`src/rtl/button_event_controller_if.sv`:
```
// AHB-Lite bus bundle for the button event controller.
// The master modport is the bus side; the slave modport is the peripheral side.
interface button_event_controller_if;
    logic [31:0] HADDR;
    logic [31:0] HWDATA;
    logic        HWRITE;
    logic        HREADY;
    logic        HSEL;
    logic [2:0]  HSIZE;
    logic [1:0]  HTRANS;
    logic [31:0] HRDATA;
    logic        HREADYOUT;

    modport master (
        output HADDR, HWDATA, HWRITE, HREADY, HSEL, HSIZE, HTRANS,
        input  HRDATA, HREADYOUT
    );

    modport slave (
        input  HADDR, HWDATA, HWRITE, HREADY, HSEL, HSIZE, HTRANS,
        output HRDATA, HREADYOUT
    );
endinterface

```
`src/rtl/button_event_controller.sv`:
```
// AHB-Lite slave: debounces NUM_BTN active-low buttons and latches short/long/combo events.
// Define BTN_IRQ_EN to add the IRQ output and the IRQ_EN register at 0x10.
module button_event_controller #(
    parameter int unsigned NUM_BTN     = 2,
    parameter int unsigned DEB_CYCLES  = 900,
    parameter int unsigned HOLD_CYCLES = 16000
) (
    input  logic                     HCLK,
    input  logic                     HRESETn,
    button_event_controller_if.slave bus,
    input  logic [NUM_BTN-1:0]       nBtn
`ifdef BTN_IRQ_EN
    ,
    output logic                     IRQ
`endif
);
    localparam int unsigned DebW  = $clog2(DEB_CYCLES + 1);
    localparam int unsigned HoldW = $clog2(HOLD_CYCLES + 1);
    localparam logic [DebW-1:0]  DebLast  = DebW'(DEB_CYCLES - 1);
    localparam logic [HoldW-1:0] HoldLast = HoldW'(HOLD_CYCLES - 1);

    typedef enum logic [1:0] {StIdle, StPressed, StHeld} btn_state_e;

    logic [NUM_BTN-1:0] sync1_q, sync2_q;
    logic [NUM_BTN-1:0] d_q, d_d, fall, rise;
    logic [DebW-1:0]    deb_cnt_q [NUM_BTN];
    logic [DebW-1:0]    deb_cnt_d [NUM_BTN];
    btn_state_e         state_q   [NUM_BTN];
    btn_state_e         state_d   [NUM_BTN];
    logic [HoldW-1:0]   hold_q    [NUM_BTN];
    logic [HoldW-1:0]   hold_d    [NUM_BTN];
    logic [NUM_BTN-1:0] busy, others, short_set, long_set;
    logic               combo_trig, suppress, combo_lock_q, combo_lock_d;
    logic [NUM_BTN-1:0] short_q, short_d, short_clr, long_q, long_d, long_clr;
    logic               combo_q, combo_d, combo_clr, any_flag;
    logic               addr_ok, acc_q, wr_q, rd, wr;
    logic [2:0]         addr_q;
    logic [31:0]        rdata;
    logic               unused_bus;

    // Debounce: d toggles once s has differed from it for DEB_CYCLES consecutive cycles.
    always_comb begin
        d_d  = d_q;
        fall = '0;
        rise = '0;
        for (int i = 0; i < NUM_BTN; i++) begin
            deb_cnt_d[i] = '0;
            if (sync2_q[i] != d_q[i]) begin
                if (deb_cnt_q[i] == DebLast) begin
                    d_d[i]  = sync2_q[i];
                    fall[i] = d_q[i];
                    rise[i] = ~d_q[i];
                end else begin
                    deb_cnt_d[i] = deb_cnt_q[i] + 1'b1;
                end
            end
        end
    end

    always_comb begin
        busy       = '0;
        others     = '0;
        combo_trig = 1'b0;
        for (int i = 0; i < NUM_BTN; i++) begin
            busy[i] = (state_q[i] != StIdle);
        end
        for (int i = 0; i < NUM_BTN; i++) begin
            others    = busy | fall;
            others[i] = 1'b0;
            if (fall[i] && (others != '0)) combo_trig = 1'b1;
        end
        suppress     = combo_lock_q | combo_trig;
        combo_lock_d = combo_trig | (combo_lock_q & (busy != '0));
    end

    always_comb begin
        short_set = '0;
        long_set  = '0;
        for (int i = 0; i < NUM_BTN; i++) begin
            state_d[i] = state_q[i];
            hold_d[i]  = hold_q[i];
            case (state_q[i])
                StIdle: begin
                    if (fall[i]) begin
                        state_d[i] = StPressed;
                        hold_d[i]  = '0;
                    end
                end
                StPressed: begin
                    // A release on the same cycle the hold limit is reached counts as short.
                    if (rise[i]) begin
                        state_d[i]   = StIdle;
                        hold_d[i]    = '0;
                        short_set[i] = ~suppress;
                    end else if (hold_q[i] == HoldLast) begin
                        state_d[i]  = StHeld;
                        long_set[i] = ~suppress;
                    end else begin
                        hold_d[i] = hold_q[i] + 1'b1;
                    end
                end
                StHeld: begin
                    if (rise[i]) begin
                        state_d[i] = StIdle;
                        hold_d[i]  = '0;
                    end
                end
                default: state_d[i] = StIdle;
            endcase
        end
    end

    assign addr_ok = bus.HSEL && bus.HREADY && (bus.HTRANS != 2'b00);
    assign rd      = acc_q & ~wr_q;
    assign wr      = acc_q & wr_q;

    // Read-to-clear drops exactly the bits returned; W1C uses data-phase HWDATA; sets win.
    always_comb begin
        short_clr = '0;
        long_clr  = '0;
        combo_clr = 1'b0;
        if (rd) begin
            unique case (addr_q)
                3'd0:    short_clr = short_q;
                3'd1:    long_clr  = long_q;
                3'd2:    combo_clr = combo_q;
                default: ;
            endcase
        end else if (wr) begin
            unique case (addr_q)
                3'd0:    short_clr = bus.HWDATA[NUM_BTN-1:0];
                3'd1:    long_clr  = bus.HWDATA[NUM_BTN-1:0];
                3'd2:    combo_clr = bus.HWDATA[0];
                default: ;
            endcase
        end
        short_d = (short_q & ~short_clr) | short_set;
        long_d  = (long_q & ~long_clr) | long_set;
        combo_d = (combo_q & ~combo_clr) | combo_trig;
    end

    assign any_flag = (|short_q) | (|long_q) | combo_q;

`ifdef BTN_IRQ_EN
    logic [2:0] irq_en_q;
    logic       irq_q;

    always_ff @(posedge HCLK or negedge HRESETn) begin
        if (!HRESETn) begin
            irq_en_q <= '0;
            irq_q    <= 1'b0;
        end else begin
            if (wr && addr_q == 3'd4) irq_en_q <= bus.HWDATA[2:0];
            irq_q <= ((|short_q) & irq_en_q[0]) | ((|long_q) & irq_en_q[1]) |
                     (combo_q & irq_en_q[2]);
        end
    end

    assign IRQ = irq_q;
`endif

    always_comb begin
        rdata = '0;
        if (rd) begin
            unique case (addr_q)
                3'd0: rdata[NUM_BTN-1:0] = short_q;
                3'd1: rdata[NUM_BTN-1:0] = long_q;
                3'd2: rdata[0] = combo_q;
                3'd3: begin
                    rdata[0]            = any_flag;
                    rdata[8 +: NUM_BTN] = ~d_q;
                end
`ifdef BTN_IRQ_EN
                3'd4: rdata[2:0] = irq_en_q;
`endif
                default: ;
            endcase
        end
    end

    assign bus.HRDATA    = rdata;
    assign bus.HREADYOUT = 1'b1;
    assign unused_bus    = ^{bus.HSIZE, bus.HADDR, bus.HWDATA};

    always_ff @(posedge HCLK or negedge HRESETn) begin
        if (!HRESETn) begin
            sync1_q      <= '1;
            sync2_q      <= '1;
            d_q          <= '1;
            combo_lock_q <= 1'b0;
            short_q      <= '0;
            long_q       <= '0;
            combo_q      <= 1'b0;
            acc_q        <= 1'b0;
            wr_q         <= 1'b0;
            addr_q       <= '0;
            for (int i = 0; i < NUM_BTN; i++) begin
                deb_cnt_q[i] <= '0;
                state_q[i]   <= StIdle;
                hold_q[i]    <= '0;
            end
        end else begin
            sync1_q      <= nBtn;
            sync2_q      <= sync1_q;
            d_q          <= d_d;
            combo_lock_q <= combo_lock_d;
            short_q      <= short_d;
            long_q       <= long_d;
            combo_q      <= combo_d;
            acc_q        <= addr_ok;
            wr_q         <= addr_ok & bus.HWRITE;
            addr_q       <= addr_ok ? bus.HADDR[4:2] : 3'd0;
            for (int i = 0; i < NUM_BTN; i++) begin
                deb_cnt_q[i] <= deb_cnt_d[i];
                state_q[i]   <= state_d[i];
                hold_q[i]    <= hold_d[i];
            end
        end
    end
endmodule

```
`src/flat_wrapper.sv`:
```
// flat-port wrapper written by rule: the top's interface ports become plain ports
module button_event_controller_flat 
#(
    parameter int unsigned NUM_BTN     = 2,
    parameter int unsigned DEB_CYCLES  = 900,
    parameter int unsigned HOLD_CYCLES = 16000
)
  (HCLK, HRESETn, nBtn, bus_HADDR, bus_HWDATA, bus_HWRITE, bus_HREADY, bus_HSEL, bus_HSIZE, bus_HTRANS, bus_HRDATA, bus_HREADYOUT);
  button_event_controller_if bus_i ();
  input  logic HCLK;
  input  logic HRESETn;
  input  logic [NUM_BTN-1:0] nBtn;
  input wire logic [$bits(bus_i.HADDR)-1:0] bus_HADDR;
  input wire logic [$bits(bus_i.HWDATA)-1:0] bus_HWDATA;
  input wire logic [$bits(bus_i.HWRITE)-1:0] bus_HWRITE;
  input wire logic [$bits(bus_i.HREADY)-1:0] bus_HREADY;
  input wire logic [$bits(bus_i.HSEL)-1:0] bus_HSEL;
  input wire logic [$bits(bus_i.HSIZE)-1:0] bus_HSIZE;
  input wire logic [$bits(bus_i.HTRANS)-1:0] bus_HTRANS;
  output wire logic [$bits(bus_i.HRDATA)-1:0] bus_HRDATA;
  output wire logic [$bits(bus_i.HREADYOUT)-1:0] bus_HREADYOUT;
  assign bus_i.HADDR = bus_HADDR;
  assign bus_i.HWDATA = bus_HWDATA;
  assign bus_i.HWRITE = bus_HWRITE;
  assign bus_i.HREADY = bus_HREADY;
  assign bus_i.HSEL = bus_HSEL;
  assign bus_i.HSIZE = bus_HSIZE;
  assign bus_i.HTRANS = bus_HTRANS;
  assign bus_HRDATA = bus_i.HRDATA;
  assign bus_HREADYOUT = bus_i.HREADYOUT;
  button_event_controller #(.NUM_BTN(NUM_BTN), .DEB_CYCLES(DEB_CYCLES), .HOLD_CYCLES(HOLD_CYCLES)) u_core (.HCLK(HCLK), .HRESETn(HRESETn), .bus(bus_i), .nBtn(nBtn));
endmodule
```
`config.mk`:
```
export PLATFORM = ihp-sg13g2
export DESIGN_NAME = button_event_controller_flat
export DESIGN_NICKNAME = d
export VERILOG_FILES = /design/src/rtl/button_event_controller_if.sv /design/src/rtl/button_event_controller.sv /design/src/flat_wrapper.sv
export SDC_FILE = /design/constraint.sdc
export NUM_CORES = 1
export LEC_CHECK = 0
export BUFFER_PORTS_ARGS = -buffer_cell sg13g2_buf_2
export CAP_MARGIN = 40
export CORE_UTILIZATION = 50
export CTS_BUF_LIST = sg13g2_buf_4 sg13g2_buf_8
export DETAILED_ROUTE_END_ITERATION = 12
export PLACE_DENSITY = 0.77
export SLEW_MARGIN = 20
export SYNTH_ARGS = -nofsm -noshare
export SYNTH_HDL_FRONTEND = slang
export SYNTH_SLANG_ARGS = --single-unit
```
`constraint.sdc`:
```
create_clock -name HCLK -period 2.55 [get_ports HCLK]
set_input_delay 0.1275 -clock HCLK [delete_from_list [all_inputs] [get_ports HCLK]]
set_output_delay 0.1275 -clock HCLK [all_outputs]
set_load 0.02 [all_outputs]
```
; Word level (Yosys, flattened, before mapping)
; Index checks and enable logic that the tools add are counted.
; W data, S select, Z words.
[classes]
mux = 62
n_bitwise = 23
n_addsub = 4
n_reduce_logical = 21
n_eq_ne = 21
[ops]
columns = op, n
row1 = $mux W14, 8
row2 = $pmux W14 S3, 2
row3 = $mux W10, 4
row4 = $mux W2, 19
row5 = $add A14 B1 Y14 const B, 2
row6 = $eq A14 B14 Y1 const B, 2
row7 = $mux W1, 24
row8 = $add A10 B1 Y10 const B, 2
row9 = $eq A10 B10 Y1 const B, 2
row10 = $pmux W2 S3, 2
row11 = $ne A2 B1 Y1 const B, 4
row12 = $reduce_and A4 Y1, 2
row13 = $reduce_bool A2 Y1, 4
row14 = $eq A3 B2 Y1 const B, 2
row15 = $ne A3 B1 Y1 const B, 2
row16 = $ne A3 B2 Y1 const B, 2
row17 = $not A2 Y2, 3
row18 = $or A2 B2 Y2, 3
row19 = $reduce_and A3 Y1, 2
row20 = $reduce_bool A3 Y1, 2
row21 = $and A1 B1 Y1, 5
row22 = $not A1 Y1, 5
row23 = $or A1 B1 Y1, 5
row24 = $and A2 B2 Y2, 2
row25 = 12 further kinds, 21
[word_totals]
regBits = 69
output_inout_bits = 33
wordCells = 148
in_bits = 76

; Logic depth before layout (Yosys ltp)
; Gate-level depths: netlist of the first run.
[depth]
ltp_word = 13
mapped_depth = 8
depth_no_buf = 6

; Worst setup path before layout of the first run
; Ideal clock, no wire load.
[synth_path]
path_kind = register to register
from = reg u_core.hold_q[0] (netlist name)
to = reg u_core.hold_q[4] (netlist name)
synth_period_minus_slack_ps = 1358
arrival_ps = 1241
t_required_ps = 2433
stages_incl_launch_ff = 9
path_slack_ps = 1192
setup_time_ps = 117
cell_sequence = dfrbpq_1 -> and4_1 -> nand4_1 -> or4_1 -> buf_4 -> a21o_1 -> buf_4 -> o21ai_1 -> a21o_1
[synth_between]
elab_chain_len = 4
[synth_lines]
columns = element, line
row1 = from (decl), button_event_controller.sv:30  ; logic [HoldW-1:0] hold_q [NUM_BTN];
row2 = "from (signal, indexed assignment)", button_event_controller.sv:216  ; hold_q[i] <= hold_d[i];
row3 = $add A14 B1 Y14, button_event_controller.sv:99  ; hold_d[i] = hold_q[i] + 1'b1;
row4 = $mux W14, button_event_controller.sv:95  ; end else if (hold_q[i] == HoldLast) begin
row5 = $mux W14, button_event_controller.sv:91  ; if (rise[i]) begin
row6 = $pmux W14 S3, button_event_controller.sv:82  ; case (state_q[i])
; Several ways; a longest one is shown, not always the timed one. The select of a mux whose other input is x is not followed.
; A chain may end at the register's enable or synchronous reset.

; Final worst setup path of the first run
[layout_path]
from = reg u_core.hold_q[18] (netlist name)
to = reg u_core.hold_q[22] (netlist name)
; Same word-level chain as after synthesis.

==> results of run 1 <==
state kept, by name (all words and copies together) (netlist names):
name,count
u_core.acc_q,1
u_core.addr_q,3
u_core.combo_lock_q,1
u_core.combo_q,1
u_core.d_q,2
u_core.deb_cnt_q,20
u_core.hold_q,28
u_core.long_q,2
u_core.short_q,2
u_core.state_q,4
u_core.sync1_q,2
u_core.sync2_q,2
u_core.wr_q,1
cells in the final DEF (no fill, tap or decap), drive strengths merged, types with 4 or more instances in the layout:
master	n
or2	10
inv	32
tielo	28
nand2	38
nand2b	11
nor3	16
dfrbpq	69
a21o	13
or3	4
nor4	4
buf	52
nand3	19
or4	12
o21ai	34
xor2	10
nand4	12
a21oi	15
xnor2	11
nor2b	12
dlygate4sd3	9
nor2	50
and2	12
metrics by stage:
| stage | cell area, sq um | hold WS [ns] | cells |
|---|---|---|---|
| floorplan | 6950 | 0.178 | 455 |
| finish | 7550 | 0.0768 | 491 |
| CTS | 7530 | 0.00359 | 490 |
| detailed placement | 6950 | 0.184 | 454 |
| global route | 7550 | 0.0650 | 491 |
| global placement | 6950 | 0.186 | 454 |
final cells by class:
cell class,count,share of cell area [%]
Clock buffer,17,5.19
Timing Repair Buffer,44,5.72
Inverter,21,1.51
Tie cell,29,2.79
Sequential cell,69,44.8
Multi-Input combinational cell,300,39.2
Clock inverter,11,0.793
cells in the mapped netlist, drive strengths merged (12+ instances only):
library cell and number:
a21o 13, a21oi 15, and2 12, buf 36, dfrbpq 69, inv 21
nand2 38, nand3 19, nand4 12, nor2 50, nor2b 12, nor3 16
o21ai 34, or4 12
power by group through the flow:
stage          clock (mW)  sequential, mW  combinational, mW
2_1_floorplan           0            1.51             0.0516
3_3_place_gp            0            1.52             0.0699
3_5_place_dp            0            1.52             0.0721
4_1_cts             0.804            1.50             0.0799
5_1_grt             0.855            1.50             0.0917
6_report            0.790            1.50             0.0828
cell families (layout without fill, tap and decap cells):
| logic type | after synthesis | count (layout) | share of synthesized area (%) |
|---|---|---|---|
| buf+inv | 57 | 93 | 5.96 |
| xor+xnor | 21 | 21 | 4.51 |
| other cells | 2 | 29 | 0.215 |
| mux | 3 | 3 | 0.805 |
| flops | 69 | 69 | 50.0 |
| compound gates | 68 | 68 | 10.2 |
| simple gates | 208 | 208 | 28.3 |
path summary, 6_finish.rpt:
path	to	slack [ns]	cells past startpoint
worst max-delay path	u_core.hold_q[22]	0.74	7
worst min-delay path	u_core.addr_q[1]	0.08	3
worst max register to register	u_core.hold_q[22]	0.74	7
worst min register to register	u_core.sync2_q[1]	0.19	0
max in group asynchronous	u_core.addr_q[2]	1.46	5
min in group asynchronous	u_core.deb_cnt_q[4]	0.38	2
layer usage:
| layer | vias to the layer above | routed length (um) | global-route usage, % |
|---|---|---|---|
| Metal1 | 1571 | - | - |
| Metal3 | 36 | 4460 | 9.78 |
| Metal2 | 1315 | 5990 | 17.9 |
| Metal4 | 2 | 105 | 0 |
| Metal5 | - | 3 | 0 |
critical path, cell delays in order, from the launching register on:
cell and delay (ns):
dfrbpq_1 0.22, nand4_1 0.20, nor4_2 0.26, o21ai_1 0.17, a221oi_1 0.45, buf_1 0.22, or4_1 0.13, o21ai_1 0.04
==> metrics, run 1 <==
initial DRC count=173; tap cells=0; RSZ-0062 raised after global routing=false; sequential power share=63.2%; worst slew pin tran=0.485 ns; FMAX=0.554 GHz; Netlist cell types=38; FILL cells=690; via count of the first global-routing pass=3085; failing checks=max-fanout violations; Via density=5.96; Layout Nets=558; cell taking the most area after synthesis=dfrbpq_1; setup tns final=0 ns; post-CTS sizing=0; pre-CTS setup slack=0.737 ns; Synth Instances=428; TritonCTS clock tree=done; drt first pass iters=4; initial core utilization=51.5%; final worst path period share=70.8%; Top Ports=109; CP Data Required Time=2.77 ns; Pwr per Cell Area=314 nW/um^2; Max Slew Vio Count=0; n_diodes=0; Synth Area per Inst=15.8 sq um; sequential area share after synthesis=50.0%; first-pass GRT wire length=17.9 mm; # setup viols final=0; Total Power=2.37 mW; Clock Skews=0.00271 ns; initial antenna violation count=0; critical path arrival=2.02 ns; # rows=30; Max VDD drop=5030 uV; Clock Sinks=69; Worst-Skew Late Latency=0.34 ns; CTS Hold Bufs=8; Post-CTS Repair Setup Buffers=0; gr usage total=6.67%; multi-input logic area=2960 sq um; Die ar.=22900 sq um; clock slew seen by the registers of the worst setup and hold paths=0.03 ns; vias post-DR=2924; kind of critical path=flop to flop; Core ar.=13100 sq um; Clock Path Buffers=2; Detailed Place HPWL=7.81 mm; setup ws final=0.744 ns; hold crit path type=input port to flop; Clk network pwr share=33.3%; CP endpoint kind=flop; Detailed Route WL=10.6 mm; die height=151 um; top-area cell type share of the netlist area=50.0%; Residual DRC=0; Int Power=2.01 mW; CTS buffer count=17; max-cap check violation count=0; max-slew headroom at the worst pin=80.7%; Die Width=151 um; post-synthesis cell area=6760 sq um; Lkg Pwr=387 nW; Area Growth Syn to Fin=11.7%; pin count of the biggest net entering global routing=17; Crit. Startpoint=u_core.hold_q[18]; largest cells by area after synthesis=dfrbpq_1 50%, nor2_1 5.3%, o21ai_1 4.6%, nand2_1 4.0%, buf_1 3.2%; sequential standard cell area=3380 sq um; layout cell share with drive strength beyond 1=9.16%; number of port buffers=17; P_sw=368 uW; Hold Startpoint=bus_HREADY; CP max FO=7; fin crit period=1.81 ns; startpoint types=flop; Synth Register Bits=69; DRT antenna net count=0; Root Buffer=buf_4; H-tree Lvls=4; max-fanout violation count=1; Logic pwr share=3.5%; final RePlAce weighted congestion=0.524; GRT Residual Overflow=0; switching share of power=15.5%; worst reg2reg startpoint=u_core.hold_q[18]; final hold vios=0; Synth Warn #=1; Avg WL per Cell=21.5 um; status=finished with violations; Layout Utilization=57.6%; Primary FF master, synth=dfrbpq_1
(Power assumes the default switching activity.)
==> run 2: changes to the inputs <==
==> constraint.sdc (replaced) <==
create_clock -name HCLK -period 1.75 [get_ports HCLK]
set_input_delay 0.0875 -clock HCLK [delete_from_list [all_inputs] [get_ports HCLK]]
set_output_delay 0.0875 -clock HCLK [all_outputs]
set_load 0.02 [all_outputs]
==> run 2 against run 1 <==
The flow still finishes with violations (max-fanout violations). Clock power up 44%. Register-to-register slack lost 0.58 ns. Combinational power grew 45%. Die area did not move. Final area grew 1.2%. Clock-buffer cell count did not move. Utilization up 0.68 points. Sequential cell count unchanged. Sequential power increased by 46%. Critical path depth grew 2. Sequential share of layout area is 0.52 points lower. Final cell count increased by 2.2%. Critical path type unchanged. Critical endpoint is now u_core.hold_q[18]. Largest power group unchanged. Highest routed layer is now Metal4.
==> metrics, run 2 (synthesis results as in run 1) <==
Max VDD drop=5180 uV; worst slew pin tran=0.385 ns; Area Growth Syn to Fin=13.0%; commonest non-fill, non-tap cell in the layout=dfrbpq_1; Clock Sinks=69; Worst R2R Setup Slack=0.17 ns; layout cell share with drive strength beyond 1=9.36%; CP endpoint kind=flop; Avg WL per Cell=21.0 um; setup tns final=0 ns; kind of critical path=flop to flop; max-slew headroom at the worst pin=84.7%; Reg2Reg Depth=9; Die ar.=22900 sq um; n_diodes=0; commonest non-fill, non-tap cells in the layout=69 x dfrbpq_1, 49 x nor2_1, 37 x nand2_1; CP max FO=8; non-filler cells, final=502; max FFs per register=28; Via density=6.01; gr usage total=6.51%; TritonCTS clock tree=done; biggest regs=u_core.hold_q x28, u_core.deb_cnt_q x20, u_core.state_q x4; Reg with most FFs=u_core.hold_q; Layout Utilization=58.2%; Worst R2R End=u_core.hold_q[18]; hold depth=3; tap cells=0; clock slew seen by the registers of the worst setup and hold paths=0.03 ns; initial DRC count=235; Detailed Route WL=10.5 mm; startpoint types=flop; fin crit period=1.58 ns; Top Ports=109; pin count of the biggest net entering global routing=17; final RePlAce weighted congestion=0.523; Layout Nets=569; Residual DRC=0; initial antenna violation count=0; Lkg Pwr=385 nW; Clock Path Buffers=2; # setup viols final=0; setup ws final=0.169 ns; first-pass GRT wire length=17.6 mm; max-fanout violation count=1; drt first pass iters=4; Crit. Startpoint=u_core.deb_cnt_q[10]; Detailed Place HPWL=7.88 mm; Die Width=151 um; RSZ-0062 raised after global routing=false; Clock Skews=0.00755 ns; CTS buffer count=17; GRT Residual Overflow=0; Root Buffer=buf_4; Pwr per Cell Area=452 nW/um^2; max-cap check violation count=0; CP Data Required Time=1.95 ns; critical path arrival=1.78 ns; DRT antenna net count=0; FMAX=0.632 GHz; Worst setup endpoint=u_core.hold_q[18]; dpl cells=461; initial core utilization=51.5%; Max Slew Vio Count=0; Worst-Skew Late Latency=0.33 ns; final worst path period share=90.4%; H-tree Lvls=4; # rows=30; via count of the first global-routing pass=3005; status=finished with violations; final hold vios=0; failing checks=max-fanout violations; hold crit path type=input port to flop; worst reg2reg startpoint=u_core.deb_cnt_q[10]; Core ar.=13100 sq um; number of port buffers=17; vias post-DR=3015; die height=151 um; pre-CTS setup slack=0.119 ns
## run 2: changes by cell type in the layout (fill, tap and decap cells not counted), sizes merged
cell  change
buf      +11
## run 2: worst max-delay path: stages, from the launching register on
cell	delay (ns)
dfrbpq_1	0.21
nand2_1	0.10
or4_1	0.27
buf_1	0.12
nor2_2	0.11
a221oi_1	0.10
buf_1	0.16
buf_1	0.13
or4_1	0.20
o21ai_1	0.04
## run 2: stage by stage
stage / hold slack (ns) / total power [mW] / cell area [sq um]
finish: 0.0316 / 3.45 / 7640
CTS: 0.00116 / 3.47 / 7580
floorplan: 0.138 / 2.28 / 6950
global route: 0.0238 / 3.56 / 7640
global placement: 0.185 / 2.31 / 7000
detailed placement: 0.193 / 2.31 / 7000
## run 2: worst min path at each step
stage / end / startpoint
after floorplan: u_core.sync1_q[0] / nBtn[0]
after global placement: u_core.sync2_q[1] / u_core.sync1_q[1]
after detailed placement: u_core.sync2_q[0] / u_core.sync1_q[0]
after CTS: u_core.deb_cnt_q[13] / HRESETn
after global routing: u_core.addr_q[2] / bus_HREADY
final: u_core.wr_q / bus_HREADY
## run 2: per-layer routing
layer   GRT usage, %  routed length (um)
Metal3          9.50                4430
Metal2          17.5                5760
Metal5             0                   0
Metal4             0                 355
## run 2: power breakdown
group / internal, mW / switching, mW / total [mW]
Sequential: 2.17 / 0.0156 / 2.19
Combinational: 0.0441 / 0.0763 / 0.120
Clock: 0.706 / 0.434 / 1.14
Total: 2.92 / 0.526 / 3.45
## run 2: timing repair
| action | 4_1_cts | 5_1_grt |
|---|---|---|
| hold endpoints to repair | 7 | 3 |
| endpoints found under the setup margin | 0 | 6 |
| resized for setup | 0 | 1 |
| hold buffers | 8 | 1 |
| setup buffers | 0 | 4 |
## run 2: layout make-up
class / instances / area [sq um]
Clock inverter: 11 / 59.9
Tie cell: 29 / 210
Timing Repair Buffer: 55 / 521
Clock buffer: 17 / 392
Sequential cell: 69 / 3380
Inverter: 21 / 114
Fill cell: 676 / 5480
Multi-Input combinational cell: 300 / 2960
==> run 3: changes to the inputs <==
--- a/config.mk
+++ b/config.mk
@@ -11,6 +11,7 @@
 export CTS_BUF_LIST = sg13g2_buf_4 sg13g2_buf_8
 export DETAILED_ROUTE_END_ITERATION = 12
 export PLACE_DENSITY = 0.77
+export REMOVE_ABC_BUFFERS = 1
 export SLEW_MARGIN = 20
 export SYNTH_ARGS = -nofsm -noshare
 export SYNTH_HDL_FRONTEND = slang
==> run 3 against run 2 <==
Sequential power is essentially flat. Non-clock buffer count shrank 3. Clock power is essentially flat. Maximum frequency shrank 3.0%. Critical endpoint is now u_core.hold_q[1]. The flow still finishes with violations (max-fanout violations). Setup slack lost 0.049 ns. Power is essentially flat. Die area is the same. Global-route usage grew 0.12 points.
==> metrics, run 3 (synthesis results as in run 1) <==
Post-CTS Repair Setup Buffers=0; fin crit period=1.63 ns; setup tns final=0 ns; pin count of the biggest net entering global routing=17; CP endpoint kind=flop; TritonCTS clock tree=done; Lkg Pwr=380 nW; sequential power share=63.5%; via count of the first global-routing pass=3096; # rows=30; # setup viols final=0; GRT Residual Overflow=0; P_sw=525 uW; Total Power=3.45 mW; max-slew headroom at the worst pin=88.1%; critical path arrival=1.84 ns; Clock Skews=0.00653 ns; DRT antenna net count=0; switching share of power=15.2%; max-fanout violation count=1; Worst-Skew Late Latency=0.33 ns; FILL cells=700; Layout Nets=566; max-cap check violation count=0; Pwr per Cell Area=453 nW/um^2; n_diodes=0; startpoint types=flop; Clk network pwr share=33.0%; Top Ports=109; biggest regs=u_core.hold_q x28, u_core.deb_cnt_q x20, u_core.state_q x4; post-CTS sizing=0; pre-CTS setup slack=0.187 ns; Layout Utilization=58.0%; vias post-DR=3052; status=finished with violations; Die Width=151 um; FMAX=0.613 GHz; drt first pass iters=4; Clock Path Buffers=2; Residual DRC=0; Max VDD drop=2420 uV; hold crit path type=input port to flop; first-pass GRT wire length=18.1 mm; final hold vios=0; number of port buffers=17; worst slew pin tran=0.299 ns; Area Growth Syn to Fin=12.6%; tap cells=0; Detailed Place HPWL=8.05 mm; H-tree Lvls=4; final RePlAce weighted congestion=0.560; kind of critical path=flop to flop; die height=151 um; CP Data Required Time=1.96 ns; setup ws final=0.120 ns; Avg WL per Cell=21.6 um; initial core utilization=51.5%; CP max FO=8; Logic pwr share=3.5%; initial antenna violation count=0; commonest non-fill, non-tap cell in the layout=dfrbpq_1; clock slew seen by the registers of the worst setup and hold paths=0.03 ns; Int Power=2.92 mW; initial DRC count=150; CTS buffer count=17; commonest non-fill, non-tap cells in the layout=69 x dfrbpq_1, 49 x nor2_1, 37 x nand2_1; Die ar.=22900 sq um; Root Buffer=buf_4; layout cell share with drive strength beyond 1=9.02%; max FFs per register=28; Clock Sinks=69; Core ar.=13100 sq um; RSZ-0062 raised after global routing=false; Detailed Route WL=10.8 mm; Max Slew Vio Count=0; gr usage total=6.63%; failing checks=max-fanout violations; final worst path period share=93.2%; Via density=6.12; Reg with most FFs=u_core.hold_q
[run 3: per-layer routing]
metal | global-route usage, % | share of wire, % | wire length, um
Metal5 | 0 | 0 | 0
Metal4 | 0.0594 | 3.8 | 410
Metal3 | 10.2 | 44 | 4780
Metal2 | 17.2 | 52 | 5600
[run 3: worst max-delay path, stage by stage, from the launching register on]
cell and delay (ns):
dfrbpq_1 0.24, and4_1 0.24, nand4_1 0.22, or4_1 0.35, a21o_1 0.24, o21ai_1 0.09, a21o_1 0.13
[run 3: final timing paths]
kind                                   start                 to  slack, ns  depth (start not counted)
max                         u_core.hold_q[0]   u_core.hold_q[1]       0.12                          6
min                               bus_HREADY   u_core.addr_q[1]       0.05                          3
max reg2reg                 u_core.hold_q[0]   u_core.hold_q[1]       0.12                          6
min reg2reg                u_core.sync1_q[1]  u_core.sync2_q[1]       0.19                          0
max in group asynchronous            HRESETn  u_core.hold_q[16]       0.89                          4
min in group asynchronous            HRESETn   u_core.hold_q[5]       0.34                          2
[run 3: repair_timing]
item,4_1_cts,5_1_grt
hold buffers,9,0
endpoints found under the hold margin,10,0
endpoints found under the setup margin,0,0
[run 3: cell type report]
type / count / area, sq um / area share [%]
sequential: 69 / 3380 / 44.4
timing repair buffer: 52 / 490 / 6.44
inverter: 21 / 114 / 1.50
clock buffer: 17 / 392 / 5.15
clock inverter: 11 / 59.9 / 0.787
tie: 29 / 210 / 2.77
multi-input combinational: 300 / 2960 / 38.9
[run 3: power groups by stage]
| stage | clock network, mW | logic (mW) | registers, mW |
|---|---|---|---|
| final | 1.14 | 0.120 | 2.19 |
| after global routing | 1.23 | 0.134 | 2.19 |
| after CTS | 1.16 | 0.117 | 2.19 |
| after detailed placement | 0 | 0.104 | 2.21 |
| after global placement | 0 | 0.102 | 2.21 |
| after floorplan | 0 | 0.0623 | 2.21 |
[run 3: per-stage QoR]
step	hold WS (ns)	instance area [sq um]	instances
after floorplan	0.138	6670	419
after global placement	0.184	7010	462
after detailed placement	0.186	7010	462
after CTS	0.0235	7610	499
after global routing	0.0332	7610	499
final	0.0533	7610	499
